### config.mk
export PLATFORM = asap7
export DESIGN_NAME = burst_ram_arbiter
export DESIGN_NICKNAME = d
export VERILOG_FILES = /design/src/rtl/burst_ram_arbiter.sv
export SDC_FILE = /design/constraint.sdc
export NUM_CORES = 1
export LEC_CHECK = 0
export BUFFER_PORTS_ARGS = -buffer_cell BUFx2_ASAP7_75t_R
export CAP_MARGIN = 20
export CORE_AREA = 1.5 1.5 15.2 15.4
export CORNER = BC
export CTS_CLUSTER_SIZE = 28
export DETAILED_ROUTE_END_ITERATION = 6
export DIE_AREA = 0 0 16.7 16.9
export PLACE_DENSITY = 0.76
export SYNTH_ARGS = -nofsm -noshare
export SYNTH_HDL_FRONTEND = slang
export SYNTH_SLANG_ARGS = --single-unit
### constraint.sdc
# times in ps, capacitances in fF
create_clock -name clk -period 260 [get_ports clk]
set_input_delay 78 -clock clk [delete_from_list [all_inputs] [get_ports clk]]
set_output_delay 78 -clock clk [all_outputs]
set_load 10 [all_outputs]
### src/rtl/burst_ram_arbiter.sv
// burst_ram_arbiter: shares the PSRAM controller burst-RAM command port
// between two requesters. Whole bursts are granted round-robin. Write beats
// are streamed from the granted port, and read beats are routed back to it.
// A fixed idle gap follows every transaction. Reads that never complete are
// ended by a timeout.
//
// Handshake: pN_valid with cmd/addr is held by the requester until pN_ready.
// pN_ready is a one-cycle pulse in the issue cycle, which is the same cycle as
// br_cmd_en. Write data is consumed on every cycle where pN_wr_beat is high.
// The requester presents the next beat in the cycle after each strobe.
module burst_ram_arbiter #(
   parameter int AddressBitWidth   = 21,
   parameter int DataBitWidth      = 64,
   parameter int BurstBeatCount    = 4,
   parameter int CommandGapCycles  = 4,
   parameter int ReadTimeoutCycles = 255
) (
   input  logic                         clk,
   input  logic                         rst,
   input  logic                         init_calib,
   input  logic                         p0_valid,
   input  logic                         p0_cmd,
   input  logic [AddressBitWidth-1:0]   p0_addr,
   input  logic [DataBitWidth-1:0]      p0_wr_data,
   input  logic [DataBitWidth/8-1:0]    p0_data_mask,
   output logic                         p0_ready,
   output logic                         p0_wr_beat,
   output logic [DataBitWidth-1:0]      p0_rd_data,
   output logic                         p0_rd_valid,
   output logic                         p0_rd_error,
   input  logic                         p1_valid,
   input  logic                         p1_cmd,
   input  logic [AddressBitWidth-1:0]   p1_addr,
   input  logic [DataBitWidth-1:0]      p1_wr_data,
   input  logic [DataBitWidth/8-1:0]    p1_data_mask,
   output logic                         p1_ready,
   output logic                         p1_wr_beat,
   output logic [DataBitWidth-1:0]      p1_rd_data,
   output logic                         p1_rd_valid,
   output logic                         p1_rd_error,
   output logic                         br_cmd,
   output logic                         br_cmd_en,
   output logic [AddressBitWidth-1:0]   br_addr,
   output logic [DataBitWidth-1:0]      br_wr_data,
   output logic [DataBitWidth/8-1:0]    br_data_mask,
   input  logic [DataBitWidth-1:0]      br_rd_data,
   input  logic                         br_rd_data_valid,
   output logic [1:0]                   dbg_state_o
);

   localparam int MaskW = DataBitWidth / 8;
   localparam int BeatW = $clog2(BurstBeatCount + 1);
   localparam int ToW   = $clog2(ReadTimeoutCycles + 1);
   localparam int GapW  = (CommandGapCycles > 0) ? $clog2(CommandGapCycles + 1) : 1;

   localparam logic [BeatW-1:0] BeatLast = BeatW'(BurstBeatCount - 1);
   localparam logic [ToW-1:0]   ToLimit  = ToW'(ReadTimeoutCycles);
   localparam logic [GapW-1:0]  GapLast  = GapW'((CommandGapCycles > 0) ? CommandGapCycles - 1 : 0);

   typedef enum logic [1:0] {
      S_IDLE      = 2'd0,
      S_WRITE     = 2'd1,
      S_READ_WAIT = 2'd2,
      S_GAP       = 2'd3
   } state_t;

   // With no gap configured, a finished transaction returns straight to IDLE.
   localparam state_t AfterTxn = (CommandGapCycles == 0) ? S_IDLE : S_GAP;

   state_t                 state_q, state_d;
   logic                   grant_q, grant_d;
   logic                   last_grant_q, last_grant_d;
   logic                   cmd_q, cmd_d;
   logic [AddressBitWidth-1:0] addr_q, addr_d;
   logic                   issue_q, issue_d;
   logic [BeatW-1:0]       beat_cnt_q, beat_cnt_d;
   logic [ToW-1:0]         to_cnt_q, to_cnt_d;
   logic [GapW-1:0]        gap_cnt_q, gap_cnt_d;
   logic                   sel;
   logic                   rd_done;

   // Read data is broadcast; only the valid strobe is routed.
   assign p0_rd_data  = br_rd_data;
   assign p1_rd_data  = br_rd_data;
   assign br_cmd      = cmd_q;
   assign br_addr     = addr_q;
   assign dbg_state_o = state_q;

   // State and transaction registers; reset abandons any burst in flight.
   always_ff @(posedge clk or posedge rst) begin
      if (rst) begin
         state_q      <= S_IDLE;
         grant_q      <= 1'b0;
         last_grant_q <= 1'b1;
         cmd_q        <= 1'b0;
         addr_q       <= '0;
         issue_q      <= 1'b0;
         beat_cnt_q   <= '0;
         to_cnt_q     <= '0;
         gap_cnt_q    <= '0;
      end else begin
         state_q      <= state_d;
         grant_q      <= grant_d;
         last_grant_q <= last_grant_d;
         cmd_q        <= cmd_d;
         addr_q       <= addr_d;
         issue_q      <= issue_d;
         beat_cnt_q   <= beat_cnt_d;
         to_cnt_q     <= to_cnt_d;
         gap_cnt_q    <= gap_cnt_d;
      end
   end

   // Next-state logic, arbitration, beat sequencing and output strobes.
   always_comb begin
      state_d      = state_q;
      grant_d      = grant_q;
      last_grant_d = last_grant_q;
      cmd_d        = cmd_q;
      addr_d       = addr_q;
      issue_d      = 1'b0;
      beat_cnt_d   = beat_cnt_q;
      to_cnt_d     = to_cnt_q;
      gap_cnt_d    = gap_cnt_q;
      sel          = 1'b0;
      rd_done      = 1'b0;
      br_wr_data   = '0;
      br_data_mask = '0;
      p0_wr_beat   = 1'b0;
      p1_wr_beat   = 1'b0;
      p0_rd_valid  = 1'b0;
      p1_rd_valid  = 1'b0;
      p0_rd_error  = 1'b0;
      p1_rd_error  = 1'b0;

      // The issue cycle is the first cycle after selection.
      br_cmd_en = issue_q;
      p0_ready  = issue_q & ~grant_q;
      p1_ready  = issue_q & grant_q;

      case (state_q)
         S_IDLE: begin
            if (init_calib && (p0_valid || p1_valid)) begin
               // On a tie, the port that did not win last time gets the grant.
               sel          = (p0_valid && p1_valid) ? ~last_grant_q : p1_valid;
               grant_d      = sel;
               last_grant_d = sel;
               cmd_d        = sel ? p1_cmd : p0_cmd;
               addr_d       = sel ? p1_addr : p0_addr;
               issue_d      = 1'b1;
               beat_cnt_d   = '0;
               to_cnt_d     = '0;
               gap_cnt_d    = '0;
               state_d      = cmd_d ? S_WRITE : S_READ_WAIT;
            end
         end
         S_WRITE: begin
            br_wr_data   = grant_q ? p1_wr_data : p0_wr_data;
            br_data_mask = grant_q ? p1_data_mask : p0_data_mask;
            p0_wr_beat   = ~grant_q;
            p1_wr_beat   = grant_q;
            beat_cnt_d   = beat_cnt_q + BeatW'(1);
            if (beat_cnt_q == BeatLast) begin
               state_d = AfterTxn;
            end
         end
         S_READ_WAIT: begin
            to_cnt_d = to_cnt_q + ToW'(1);
            if (br_rd_data_valid) begin
               p0_rd_valid = ~grant_q;
               p1_rd_valid = grant_q;
               beat_cnt_d  = beat_cnt_q + BeatW'(1);
               if (beat_cnt_q == BeatLast) begin
                  rd_done = 1'b1;
               end
            end
            // A burst that completes in the timeout cycle is not an error.
            if (!rd_done && (to_cnt_q == ToLimit)) begin
               p0_rd_error = ~grant_q;
               p1_rd_error = grant_q;
               rd_done     = 1'b1;
            end
            if (rd_done) begin
               state_d = AfterTxn;
            end
         end
         S_GAP: begin
            gap_cnt_d = gap_cnt_q + GapW'(1);
            if (gap_cnt_q == GapLast) begin
               state_d = S_IDLE;
            end
         end
         default: state_d = S_IDLE;
      endcase
   end

endmodule

==> results.txt, run 1 <==
Clock Sink Count -> 41
Root Driver -> BUFx4
Post-synthesis sequential area ratio -> 0.2733
Nets -> 992
Final Max Slew Viols -> 0
Fin crit share -> 1.097
Critical-path cell list -> OR4x2 -> OR5x1 -> INVx1 -> AND3x1 -> BUFx6f
Slowest stage cell, crit path -> DFFASRHQNx1
Post-synthesis xor/xnor area fraction -> 0.002820
Final ANT Viol Nets -> 0
Simple-gate share of the synthesized area -> 0.07408
Fillers -> 870
Mapped cell area -> 56.88 µm²
Antenna cells -> 0
Synthesized instance count -> 494
CTS tree -> done
Leak -> 51.90 nW
Seq cells post-synth -> 41
RSZ-0062 raised after global routing -> yes
Top-Level Pins -> 491
Worst Setup End Kind -> primary output
Worst-Skew Late Latency -> 42 ps
Post-synthesis compound-gate area fraction -> 0.4050
Total Wirelength -> 2.633 mm
Dominant cells by area after synthesis -> DFFASRHQNx1, BUFx2, AO22x1
Area after detailed placement -> 74.87 µm²
Core Box Area -> 188.1 µm²
Setup ws final -> -25.11 ps
Flop pwr share -> 0.119
Area share of the largest cell type after synthesis -> 0.2733
Min Hold Slack -> 45.58 ps
Avg Vias per Cell -> 7.198
Maximum capacitance violations -> 0
Status -> finished, violations left
Die ar. -> 282.2 µm²
Hold/Removal Path Class -> reg -> reg
Worst Tran Pin Value -> 63.35 ps
Yosys top cell by area -> DFFASRHQNx1
Drt wl/cell -> 3.146 µm
Largest net degree at the start of global routing -> 28
Vias -> 6,025
FMAX -> 3507 MHz
Worst slack, placed -> 9.265 ps
Residual DRC count -> 0
Top cells by count, synth -> BUFx2, AO22x1, AO21x1
Area Overhead vs Synth -> 53.65%
TritonCTS buffer count -> 5
Dpl hpwl -> 2.077 mm
Fraction of layout cells with a size suffix above 1 -> 0.6980
# H-tree levels -> 2
Grt ovf -> 0
Relative slew margins -> 0.8020
Max rail drop VDD -> 8.161 mV
Syn Area/Cell -> 0.1151 µm²
Count leader, synth -> BUFx2
Psw -> 1.941 mW
Routability congestion estimate -> 0.6026
Number of global-route vias before repair -> 5,442
Post-layout min period -> 285.1 ps
Clock transition at path regs -> 18 ps
Synth Warn # -> 1
Footprint of the multi-input gates -> 28.75 µm²
CP peak stage delay -> 44 ps
Hold Fails Final Rpt -> 0
Primary FF master, synth -> DFFASRHQNx1
Crit Path Category -> reg -> out
Combinational share of power -> 0.845
Crit path DAT -> 207 ps
Gr usage total -> 0.1021
Initial Utilization -> 0.3023
Fin area -> 87.39 µm²
CP startpoint kind -> flip-flop
Reg area -> 15.54 µm²
WP buf/inv -> 2
Internal Dissipation -> 1.915 mW
CP top delay family -> simple AND/OR/NAND/NOR gates
Bufs on Longest Clock Path -> 2
Die Y -> 16.90 µm
Async set-reset flop share out of synthesis -> 1.000
Pwr dens -> 44,120 mW/mm²
Failing checks -> negative setup slack
Main combinational cell family by area after synthesis -> compound AO/OA/AOI/OAI gates
DR pass1 iterations -> 3
PortBufs -> 298
WP data required -> 182 ps
Initial drt markers -> 56
# setup viols final -> 74
Die width -> 16.70 µm
Critical path fanouts, max -> 3
Rows -> 51
Unique masters post-synth -> 33
Switching share of power -> 0.5035
Area share of fa/ha/maj cells after synthesis -> 0
Part of the power in the clock network -> 0.036
First-pass GRT wire length -> 3.531 mm
Setup Skew -> 1.848 ps
==> worst reg2reg max path: stages, from the launching register on <==
cell         delay [ps]
DFFASRHQNx1          53
BUFx6f               19
BUFx3                14
BUFx3                22
AND2x2               23
NAND2x1              26
BUFx6f               25
INVx1                22
OAI21x1              13
==> power groups by stage <==
stage | logic, mW | clock network [mW] | registers (mW)
floorplan | 2.07 | 0 | 0.456
global placement | 2.45 | 0 | 0.461
detailed placement | 2.45 | 0 | 0.464
CTS | 3.10 | 0.140 | 0.458
global route | 3.33 | 0.148 | 0.463
finish | 3.26 | 0.139 | 0.458
==> repair_timing <==
item	CTS	global route
gates cloned	4	7
setup buffers	7	10
resized for setup	321	34
endpoints found under the setup margin	76	78
hold buffers	0	0
pin swaps	8	16
endpoints found under the hold margin	0	0
==> cell type report <==
class | count | share of cell area
sequential | 41 | 0.1778
timing repair buffer | 358 | 0.4097
clock buffer | 8 | 0.008342
tap | 102 | 0.03403
tie | 41 | 0.02052
multi-input combinational | 247 | 0.3290
inverter | 40 | 0.02052
==> per-stage QoR <==
stage	utilization	total power [mW]	cells	TNS, ps
2_1_floorplan	-	2.530	534	-5.524
3_3_place_gp	0.3980	2.908	803	0
3_5_place_dp	0.3980	2.919	803	0
4_1_cts	0.4504	3.697	822	-1498
5_1_grt	0.4645	3.942	837	-1974
6_report	0.4645	3.856	837	-1513
==> logic make-up after synthesis <==
| kind of cell | after synthesis |
|---|---|
| compound gates | 200 |
| xor+xnor | 1 |
| buf+inv | 205 |
| flops | 41 |
| other cells | 1 |
| simple gates | 46 |
==> final timing paths <==
| check | start | to | slack (ps) | cells after the start |
|---|---|---|---|---|
| min reg2reg | beat_cnt_q[2]$_DFFE_PP0P_ | beat_cnt_q[2]$_DFFE_PP0P_ | 46 | 1 |
| min in group asynchronous | rst | to_cnt_q[6]$_DFFE_PP0P_ | 58 | 3 |
| min | beat_cnt_q[2]$_DFFE_PP0P_ | beat_cnt_q[2]$_DFFE_PP0P_ | 46 | 1 |
| max in group asynchronous | rst | last_grant_q$_DFFE_PP1P_ | 172 | 3 |
| max | to_cnt_q[0]$_DFFE_PP0P_ | p0_rd_error | -25 | 5 |
| max reg2reg | dbg_state_o[1]$_DFFE_PP0P_ | last_grant_q$_DFFE_PP1P_ | 30 | 8 |
==> placed cells by master (no fill, tap or decap), drive strengths merged, types with 2 or more instances in the layout <==
master / count
TIEHI: 41
AO21: 53
OR4: 4
NOR2: 7
INV: 40
DFFASRHQN: 41
OA211: 27
BUF: 366
AND3: 12
AOI21: 2
AO22: 73
OR2: 4
OA21: 27
OAI22: 2
AND2: 4
NAND2: 9
OR3: 5
OAI21: 7
AOI211: 3
AO32: 2
==> sequential cells by signal (all words and copies together), names as in the netlist, 2 cells and up <==
| signal | flops |
|---|---|
| br_addr | 21 |
| dbg_state_o | 2 |
| beat_cnt_q | 3 |
| gap_cnt_q | 3 |
| to_cnt_q | 8 |
==> layer usage <==
metal  GRT usage  vias up  wire length [µm]
M7             0        -                 0
M1             -     2057                 -
M4       0.06877      228               442
M5       0.07760      148               369
M2        0.1914     3017               788
M6       0.04350        2               107
M3        0.1519      573               925
Note: power is estimated with default switching activity, not from simulation.
==> run 2: changes to the inputs <==
RECOVER_POWER = 50   (was not set)
==> run 2 against run 1 <==
Combinational power about the same. Worst hold slack unchanged. Clock-buffer cell count unchanged. Routed wire length unchanged. Worst setup slack unchanged. The run still ends with negative setup slack unresolved. Register-to-register slack about the same. Sequential share of layout area about the same. Power about the same.
==> results.txt, run 2 (same netlist as run 1, synthesis figures left out) <==
Relative slew margins -> 0.7662 (-0.03589)
Die ar. -> 282.2 µm² (unchanged)
Fin crit share -> 1.097 (unchanged)
Worst Tran Pin Value -> 74.83 ps (+11.48 ps)
Area Overhead vs Synth -> 53.60% (about the same)
PortBufs -> 298 (unchanged)
WP data required -> 182 ps (about the same)
Nets -> 992 (unchanged)
Initial drt markers -> 56 (unchanged)
Worst Setup End Kind -> primary output
Die Y -> 16.90 µm (unchanged)
Setup Skew -> 1.848 ps (unchanged)
Failing checks -> negative setup slack
Gr usage total -> 0.1021 (unchanged)
Hold/Removal Path Class -> reg -> reg
Drt wl/cell -> 3.146 µm (unchanged)
Critical path fanouts, max -> 3 (unchanged)
Post-Layout Cell Count -> 837 (unchanged)
Number of global-route vias before repair -> 5,442 (unchanged)
Grt ovf -> 0 (unchanged)
# H-tree levels -> 2 (unchanged)
Avg Vias per Cell -> 7.198 (unchanged)
Vias -> 6,025 (unchanged)
Antenna cells -> 0 (unchanged)
Post-layout util -> 0.4644 (about the same)
DR pass1 iterations -> 3 (unchanged)
FMAX -> 3507 MHz (unchanged)
Leak -> 51.86 nW (about the same)
Fraction of layout cells with a size suffix above 1 -> 0.6980 (unchanged)
Clock Sink Count -> 41 (unchanged)
Max reg flops -> 21 (unchanged)
Crit Path Category -> reg -> out
Setup ws final -> -25.11 ps (unchanged)
First-pass GRT wire length -> 3.531 mm (unchanged)
Maximum capacitance violations -> 0 (unchanged)
# setup viols final -> 74 (unchanged)
Most frequent cells in the layout -> BUFx2, BUFx6f, AO22x2
Commonest non-fill, non-tap cell in the layout -> BUFx2
Largest net degree at the start of global routing -> 28 (unchanged)
Crit path DAT -> 207 ps (about the same)
Top-Level Pins -> 491 (unchanged)
TritonCTS buffer count -> 5 (unchanged)
Max rail drop VDD -> 8.161 mV (about the same)
Total power -> 3.856 mW (about the same)
Routability congestion estimate -> 0.6026 (unchanged)
M4 WL -> 442 µm (unchanged)
Final ANT Viol Nets -> 0 (unchanged)
CP startpoint kind -> flip-flop
Die width -> 16.70 µm (unchanged)
Status -> finished, violations left
Residual DRC count -> 0 (unchanged)
Placed insts -> 803 (unchanged)
Post-layout min period -> 285.1 ps (unchanged)
Root Driver -> BUFx4
Clock transition at path regs -> 18 ps (about the same)
Initial Utilization -> 0.3023 (unchanged)
CTS tree -> done
DRT M2 WL -> 788 µm (unchanged)
Core Box Area -> 188.1 µm² (unchanged)
Dpl hpwl -> 2.077 mm (unchanged)
Bufs on Longest Clock Path -> 2 (unchanged)
RSZ-0062 raised after global routing -> yes
Min Hold Slack -> 45.58 ps (unchanged)
Worst-Skew Late Latency -> 42 ps (about the same)
Pwr dens -> 44,130 mW/mm² (about the same)
Hold Fails Final Rpt -> 0 (unchanged)
Total Wirelength -> 2.633 mm (unchanged)
Final Max Slew Viols -> 0 (unchanged)
M3 wire len -> 925 µm (unchanged)
CTS hold repair buffers -> 0 (unchanged)
Rows -> 51 (unchanged)
run 2: final cells by class:
| cell class | instances | area (µm²) |
|---|---|---|
| fill | 871 | 100.8 |
| timing repair buffer | 358 | 35.78 |
| multi-input combinational | 247 | 28.75 |
| sequential | 41 | 15.54 |
| tap | 102 | 2.974 |
| inverter | 40 | 1.793 |
| tie | 41 | 1.793 |
| clock buffer | 8 | 0.7290 |
run 2: report_power, final:
part | internal (mW) | total [mW] | switching, mW | leakage [nW]
registers | 0.393 | 0.458 | 0.0648 | 4.77
logic | 1.46 | 3.26 | 1.80 | 46.6
clock network | 0.0610 | 0.139 | 0.0783 | 0.511
total | 1.91 | 3.86 | 1.94 | 51.9
run 2: worst paths after layout:
check,start,end,slack (ps),depth (start not counted)
setup / recovery,to_cnt_q[0]$_DFFE_PP0P_,p0_rd_error,-25,5
hold / removal,beat_cnt_q[2]$_DFFE_PP0P_,beat_cnt_q[2]$_DFFE_PP0P_,46,1
setup reg to reg,dbg_state_o[1]$_DFFE_PP0P_,last_grant_q$_DFFE_PP1P_,30,8
hold reg to reg,beat_cnt_q[2]$_DFFE_PP0P_,beat_cnt_q[2]$_DFFE_PP0P_,46,1
max in group asynchronous,rst,last_grant_q$_DFFE_PP1P_,159,3
min in group asynchronous,rst,to_cnt_q[6]$_DFFE_PP0P_,62,3
run 2: metrics by stage:
step	cell area [µm²]	worst slack, ps	TNS (ps)
floorplan	58.80	-2.762	-5.524
global route	87.36	-29.76	-1974
finish	87.36	-25.11	-1513
global placement	74.87	10.48	0
detailed placement	74.87	9.265	0
CTS	84.74	-28.67	-1498
run 2: layer usage:
metal | track usage | up-vias | part of all wire
M7 | 0 | - | 0
M6 | 0.04350 | 2 | 0.041
M5 | 0.07760 | 148 | 0.14
M4 | 0.06877 | 228 | 0.17
M3 | 0.1519 | 573 | 0.35
M2 | 0.1914 | 3017 | 0.30
M1 | - | 2057 | -
run 2: critical path, cell delays in order (launching register included):
cell and delay, ps:
DFFASRHQNx1 44, OR4x2 34, OR5x1 34, INVx1 12, AND3x1 21, BUFx6f 17
run 2: repair_timing:
action	in CTS	in global routing
gates cloned	4	7
pin swaps	8	16
setup endpoints to repair	76	78
setup buffers	7	10
hold endpoints to repair	0	0
gates resized for setup	321	34
